[config.mk]
export PLATFORM = ihp-sg13g2
export DESIGN_NAME = load_store_unit
export DESIGN_NICKNAME = d
export VERILOG_FILES = /design/src/rtl/load_store_unit_pkg.sv /design/src/rtl/load_store_unit_extend.sv /design/src/rtl/load_store_unit.sv
export SDC_FILE = /design/constraint.sdc
export NUM_CORES = 1
export LEC_CHECK = 0
export ABC_AREA = 1
export BUFFER_PORTS_ARGS = -buffer_cell sg13g2_buf_2
export CELL_PAD_IN_SITES_DETAIL_PLACEMENT = 1
export CELL_PAD_IN_SITES_GLOBAL_PLACEMENT = 1
export CORE_MARGIN = 20
export CORE_UTILIZATION = 37
export DETAILED_ROUTE_END_ITERATION = 6
export PLACE_DENSITY_LB_ADDON = 0.1
export SETUP_SLACK_MARGIN = 0.15
export SYNTH_ARGS = -nofsm -noshare
export SYNTH_HDL_FRONTEND = slang
export SYNTH_SLANG_ARGS = --single-unit
[constraint.sdc]
create_clock -name clk -period 1 [get_ports clk]
set_input_delay 0.05 -clock clk [delete_from_list [all_inputs] [get_ports clk]]
set_output_delay 0.05 -clock clk [all_outputs]
set_load 0.05 [all_outputs]
[src/rtl/load_store_unit_pkg.sv]
// Shared definitions for the RV32I memory stage.
// Provides the load/store size encodings, the Result-mux select encoding,
// the LSU state enum, and helpers that check alignment and form store
// byte enables / lane-replicated store data.
package load_store_unit_pkg;

  typedef enum logic [2:0] {
    LT_LB  = 3'b000,
    LT_LH  = 3'b001,
    LT_LW  = 3'b010,
    LT_LBU = 3'b100,
    LT_LHU = 3'b101
  } Load_Type_Case;

  typedef enum logic [2:0] {
    ST_SB = 3'b000,
    ST_SH = 3'b001,
    ST_SW = 3'b010
  } Store_Type_Case;

  typedef enum logic [1:0] {
    RES_ALU = 2'b00,
    RES_MEM = 2'b01,
    RES_PC4 = 2'b10
  } Result_Mux_Case;

  typedef enum logic {
    IDLE = 1'b0,
    REQ  = 1'b1
  } LSU_State;

  // Undefined size encodings report as misaligned so they never reach memory.
  function automatic logic access_ok(input logic is_load, input logic [2:0] f3,
                                     input logic [1:0] off);
    logic ok;
    ok = 1'b0;
    if (is_load) begin
      case (f3)
        LT_LB, LT_LBU: ok = 1'b1;
        LT_LH, LT_LHU: ok = ~off[0];
        LT_LW:         ok = (off == 2'b00);
        default:       ok = 1'b0;
      endcase
    end else begin
      case (f3)
        ST_SB:   ok = 1'b1;
        ST_SH:   ok = ~off[0];
        ST_SW:   ok = (off == 2'b00);
        default: ok = 1'b0;
      endcase
    end
    return ok;
  endfunction

  function automatic logic [3:0] store_be(input logic [2:0] f3, input logic [1:0] off);
    logic [3:0] be;
    case (f3)
      ST_SB:   be = 4'b0001 << off;
      ST_SH:   be = 4'b0011 << off;
      default: be = 4'b1111;
    endcase
    return be;
  endfunction

  function automatic logic [31:0] store_wdata(input logic [2:0] f3, input logic [31:0] rd2);
    logic [31:0] wd;
    case (f3)
      ST_SB:   wd = {4{rd2[7:0]}};
      ST_SH:   wd = {2{rd2[15:0]}};
      default: wd = rd2;
    endcase
    return wd;
  endfunction

endpackage

[src/rtl/load_store_unit_extend.sv]
// load_extend: combinational lane select and sign/zero extension of a
// 32-bit read word.
//   rdata  : word returned by memory
//   off    : byte offset within the word (address bits [1:0])
//   funct3 : load size / signedness (Load_Type_Case)
//   data   : extended load result (0 for undefined encodings)
module load_extend
  import load_store_unit_pkg::*;
#(
  parameter int DATA_W = 32
) (
  input  logic [DATA_W-1:0] rdata,
  input  logic [1:0]        off,
  input  logic [2:0]        funct3,
  output logic [DATA_W-1:0] data
);

  logic [7:0]  byte_lane;
  logic [15:0] half_lane;

  always_comb begin
    byte_lane = rdata[{off, 3'b000} +: 8];
    half_lane = rdata[{off[1], 4'b0000} +: 16];
    case (funct3)
      LT_LB:   data = {{24{byte_lane[7]}}, byte_lane};
      LT_LBU:  data = {24'h000000, byte_lane};
      LT_LH:   data = {{16{half_lane[15]}}, half_lane};
      LT_LHU:  data = {16'h0000, half_lane};
      LT_LW:   data = rdata;
      default: data = '0;
    endcase
  end

endmodule

[src/rtl/load_store_unit.sv]
// load_store_unit: Memory stage of the 5-stage RV32I pipeline.
// Takes Execute results (in_*), runs a req/ready handshake to data memory
// for aligned loads/stores, and registers Writeback operands (out_*).
//   stall          : freeze upstream stages (issue cycle and REQ wait cycles)
//   dmem_*         : request/ready data-memory port, word-aligned address,
//                    byte enables and lane-replicated store data
//   out_*          : Writeback slot, out_load_data is the extended load word
//   out_misaligned : one-cycle flag for a misaligned/undefined access
module load_store_unit
  import load_store_unit_pkg::*;
#(
  parameter int ADDR_W = 32,
  parameter int DATA_W = 32
) (
  input  logic              clk,
  input  logic              rst,
  input  logic              in_valid,
  input  logic              in_mem_read,
  input  logic              in_mem_write,
  input  logic [2:0]        in_funct3,
  input  logic [31:0]       in_alu_result,
  input  logic [DATA_W-1:0] in_rd2,
  input  logic [31:0]       in_pc4,
  input  logic [4:0]        in_a3,
  input  logic              in_regw,
  input  logic [1:0]        in_result_sel,
  output logic              stall,
  output logic              dmem_req,
  output logic              dmem_we,
  output logic [ADDR_W-1:0] dmem_addr,
  output logic [3:0]        dmem_be,
  output logic [DATA_W-1:0] dmem_wdata,
  input  logic              dmem_ready,
  input  logic [DATA_W-1:0] dmem_rdata,
  output logic              out_valid,
  output logic [31:0]       out_alu_result,
  output logic [DATA_W-1:0] out_load_data,
  output logic [31:0]       out_pc4,
  output logic [4:0]        out_a3,
  output logic              out_regw,
  output logic [1:0]        out_result_sel,
  output logic              out_misaligned
);

  LSU_State state, state_nxt;

  logic       is_mem_p0, is_load_p0, aligned_p0, issue_p0;
  logic [1:0] off_p0;

  logic [ADDR_W-1:0] req_addr_p1;
  logic [1:0]        req_off_p1;
  logic [2:0]        req_funct3_p1;
  logic              req_we_p1;
  logic [3:0]        req_be_p1;
  logic [DATA_W-1:0] req_wdata_p1;
  logic [31:0]       req_alu_p1;
  logic [31:0]       req_pc4_p1;
  logic [4:0]        req_a3_p1;
  logic              req_regw_p1;
  logic [1:0]        req_sel_p1;
  logic [DATA_W-1:0] load_ext_p1;

  // ---- Stage p0: decode the Execute slot ----
  // A simultaneous read+write is treated as a read.
  assign is_mem_p0  = in_valid & (in_mem_read | in_mem_write);
  assign is_load_p0 = in_mem_read;
  assign off_p0     = in_alu_result[1:0];
  assign aligned_p0 = access_ok(is_load_p0, in_funct3, off_p0);

  always_ff @(posedge clk) begin
    if (rst) state <= IDLE;
    else     state <= state_nxt;
  end

  always_comb begin
    state_nxt = state;
    stall     = 1'b0;
    issue_p0  = 1'b0;
    case (state)
      IDLE: begin
        if (is_mem_p0 && aligned_p0) begin
          issue_p0  = 1'b1;
          stall     = 1'b1;
          state_nxt = REQ;
        end
      end
      REQ: begin
        // Upstream advances in the completion cycle.
        stall = ~dmem_ready;
        if (dmem_ready) state_nxt = IDLE;
      end
      default: state_nxt = IDLE;
    endcase
  end

  // ---- Stage p1: request register, held stable while in REQ ----
  always_ff @(posedge clk) begin
    if (issue_p0) begin
      req_addr_p1   <= {in_alu_result[ADDR_W-1:2], 2'b00};
      req_off_p1    <= off_p0;
      req_funct3_p1 <= in_funct3;
      req_we_p1     <= ~is_load_p0;
      req_be_p1     <= is_load_p0 ? 4'b1111 : store_be(in_funct3, off_p0);
      req_wdata_p1  <= store_wdata(in_funct3, in_rd2);
      req_alu_p1    <= in_alu_result;
      req_pc4_p1    <= in_pc4;
      req_a3_p1     <= in_a3;
      req_regw_p1   <= in_regw;
      req_sel_p1    <= in_result_sel;
    end
  end

  assign dmem_req   = (state == REQ);
  assign dmem_we    = dmem_req & req_we_p1;
  assign dmem_addr  = req_addr_p1;
  assign dmem_be    = req_be_p1;
  assign dmem_wdata = req_wdata_p1;

  load_extend #(.DATA_W(DATA_W)) u_load_extend (
    .rdata  (dmem_rdata),
    .off    (req_off_p1),
    .funct3 (req_funct3_p1),
    .data   (load_ext_p1)
  );

  // ---- Stage p2: Writeback register ----
  always_ff @(posedge clk) begin
    if (rst) begin
      out_valid      <= 1'b0;
      out_misaligned <= 1'b0;
      out_regw       <= 1'b0;
      out_alu_result <= '0;
      out_load_data  <= '0;
      out_pc4        <= '0;
      out_a3         <= '0;
      out_result_sel <= '0;
    end else if (state == IDLE) begin
      out_valid      <= in_valid & ~issue_p0;
      out_misaligned <= is_mem_p0 & ~aligned_p0;
      out_regw       <= in_valid & in_regw & ~is_mem_p0;
      out_alu_result <= in_alu_result;
      out_load_data  <= '0;
      out_pc4        <= in_pc4;
      out_a3         <= in_a3;
      out_result_sel <= in_result_sel;
    end else begin
      out_misaligned <= 1'b0;
      out_valid      <= dmem_ready;
      out_regw       <= dmem_ready & req_regw_p1;
      if (dmem_ready) begin
        out_alu_result <= req_alu_p1;
        out_load_data  <= req_we_p1 ? '0 : load_ext_p1;
        out_pc4        <= req_pc4_p1;
        out_a3         <= req_a3_p1;
        out_result_sel <= req_sel_p1;
      end
    end
  end

endmodule
==> impl_metrics.ini <==
[run_status]
outcome = finished, violations left
violations = negative setup slack

[synthesis]
yosysMostFrequentCell = dfrbpq_1
synth_ff_type = dfrbpq_1
synth_mux_area_share_pct = 1.84
netlist.area_leader.share_pct = 57.2
syn-cell-area_um2 = 18800
postSynthCellCount = 1140
synthXorXnorAreaFrac_pct = 0
yosys_warnings = 1
synth_comb_area_leader = simple AND/OR/NAND/NOR gates
synth-seq-cells = 219
yosys.area.top_type = dfrbpq_1
seq_area_frac_synth_pct = 57.2
synth_cell_types = 27
yosys.area_share.simple_pct = 17.3
yosys-top-cells-area = dfrbpq_1 57%, nand2_1 8.0%, nor2_1 5.3%, o21ai_1 5.1%, a221oi_1 4.7%
synth_compound_area_share_pct = 15.6
syn_area_per_cell_um2 = 16.5
synthTopCellsByCount = 219 x dfrbpq_1, 206 x nand2_1, 136 x nor2_1

[timing]
rsz0062_at_grt = true
clock.fmax_mhz = 933
drv_fanout = 0
post-route-period-util_pct = 107
fin_ws_ps = -71.8
setup_viol = 162
maxSlewHeadroom_pct = 88.4
clock-skew-final_ps = 12.5
finalMaxSlewViolations = 0
finalCriticalPeriod_ps = 1070
worst_pin_slew_ps = 292
hold_viol_final = 0

[die]
ioPinCount = 322
core_area_um2 = 49300
dieArea_um2 = 70300
rows = 58
start_util_pct = 38.1
die_x_um = 265
taps = 0
die_y_um = 265

[setup_path]
cp.required_ps = 1170
crit_fanout = 8
crit_type = flip-flop to flip-flop
cp_cell_sequence = buf_2 > buf_2 > nand2_2 > inv_4 > buf_8 > buf_16 > buf_16 > a221oi_1 > nor2_1
cp-end-kind = flip-flop
critical-path-slowest-cell = dfrbpq_2
start_kind = flip-flop
r2r_cells = 9
slowest_delay_ps = 200
worstPathArrival_ps = 1240

[worst_hold_path]
hold_class = input pin to flip-flop
worstHoldPathCells = 4

[run]
cap_violations = 0

[placement]
dp_slack_ps = -60.7
port_buffers = 319
hpwl_um = 41300
post_dp_cell_area_um2 = 24400
place_inst = 1744
place_congestion = 0.545

[cts]
clock_latency_ps = 300
cts.sinks = 219
clk_root_buffer_cell = buf_8
cts_buffers = 33
clk_pin_slew_worst_paths_ps = 30
h-tree-depth = 2
cts_buffer_depth = 3
cts_tree = built

[layout]
fillers = 3194
instances_no_fill = 1921
synthToLayoutAreaGrowth_pct = 58.3
layout-drive-gt1-share_pct = 33.9
fin_nets = 2067
fin_area_um2 = 29700
antenna_cells = 0

[grt]
overflow = 0
gr-usage-all-layers_pct = 9.80
grt_pass1_vias = 10700
antenna_found_initial = 0
grt_pass1_wl_um = 79400
grt_start_max_net_pins = 9

[power_and_ir_drop]
finalPower_mw = 26.6
peakVddDrop_uv = 11900
power.density_nw_per_um2 = 895
power_leakage_nw = 1290

[routing]
drtPass1Iterations = 4
drtIter0Drc = 533
drc = 0
wire_per_inst_um = 28.6
route.vias.total = 9902
ant_nets = 0
vias_per_cell = 5.15
drt-total-wl_um = 54900
critical path: cells and delay by family (launching register included):
family | cells | cell delay (ps)
AO/OA/AOI/OAI | 1 | 160
buffers and inverters | 6 | 470
flip-flops | 1 | 200
AND/OR/NAND/NOR | 2 | 110
cell type report:
class                   instances  area [µm²]  share of cell area, %
flip-flops and latches        219       10700                   36.2
repair buffers                641        8470                   28.5
multi-input cells             704        6860                   23.1
tie cells                     221        1600                   5.40
clock buffers                  34        1430                   4.83
inverters                     102         591                   1.99
per-stage QoR:
stage | hold slack, ps | util [%] | TNS, ps
2_1_floorplan | 154 | - | -128
3_3_place_gp | 237 | 49.5 | -375
3_5_place_dp | 234 | 49.5 | -2930
4_1_cts | 0.991 | 59.5 | -3670
5_1_grt | 17.6 | 60.3 | -17210
6_report | 21.2 | 60.3 | -4210
layout by cell type (no fill, tap or decap), types with 19 or more instances in the layout:
cell / count
a221oi_1: 61
buf_16: 60
buf_8: 66
buf_2: 355
dlygate4sd3_1: 95
nand3_1: 28
a21oi_2: 47
inv_1: 94
mux2_1: 19
o21ai_1: 105
nand2_1: 160
nand2_2: 78
buf_1: 80
buf_4: 19
dfrbpq_1: 214
nor2_1: 130
a21oi_1: 25
tiehi: 219
a22oi_1: 30
cell families after synthesis:
family                 after synthesis
and+or+nand+nor                    417
other                                2
DFF                                219
AOI/OAI and AO/OA                  268
muxes                               19
buffers and inverters              215
worst paths after layout:
path | from | to | slack (ps)
setup reg to reg | dmem_req | out_alu_result[21] | -70
setup / recovery | dmem_req | out_alu_result[21] | -70
hold reg to reg | dmem_wdata[1] | dmem_wdata[1] | 290
hold / removal | in_valid | out_misaligned | 20
power breakdown:
part / internal, mW / switching [mW]
logic: 2.22 / 3.30
registers: 13.4 / 0.572
clock network: 4.55 / 2.55
total: 20.2 / 6.42
routing by layer:
layer   wire, µm  vias up  global-route usage (%)
Metal1         -     5296                       -
Metal2     31000     4511                    25.1
Metal3     23100       95                    15.0
Metal4       785        0                   0.136
Metal5         0        -                       0
repair_timing:
| action | 4_1_cts | 5_1_grt |
|---|---|---|
| hold buffers | 95 | 0 |
| endpoints found under the hold margin | 130 | 0 |
| gates cloned | 0 | 0 |
| pin swaps | 80 | 20 |
| setup buffers | 36 | 12 |
| endpoints found under the setup margin | 219 | 221 |
| gates resized for setup | 208 | 31 |
flip-flops by register name, summed over array words and instances, names as in the netlist, 2 cells and up:
name,flops
out_pc4,32
req_funct3_p1,3
out_alu_result,32
req_sel_p1,2
req_a3_p1,5
req_pc4_p1,32
out_a3,5
dmem_be,4
out_load_data,32
req_alu_p1,31
out_result_sel,2
dmem_wdata,32
Power figures use the tool's default switching activity.
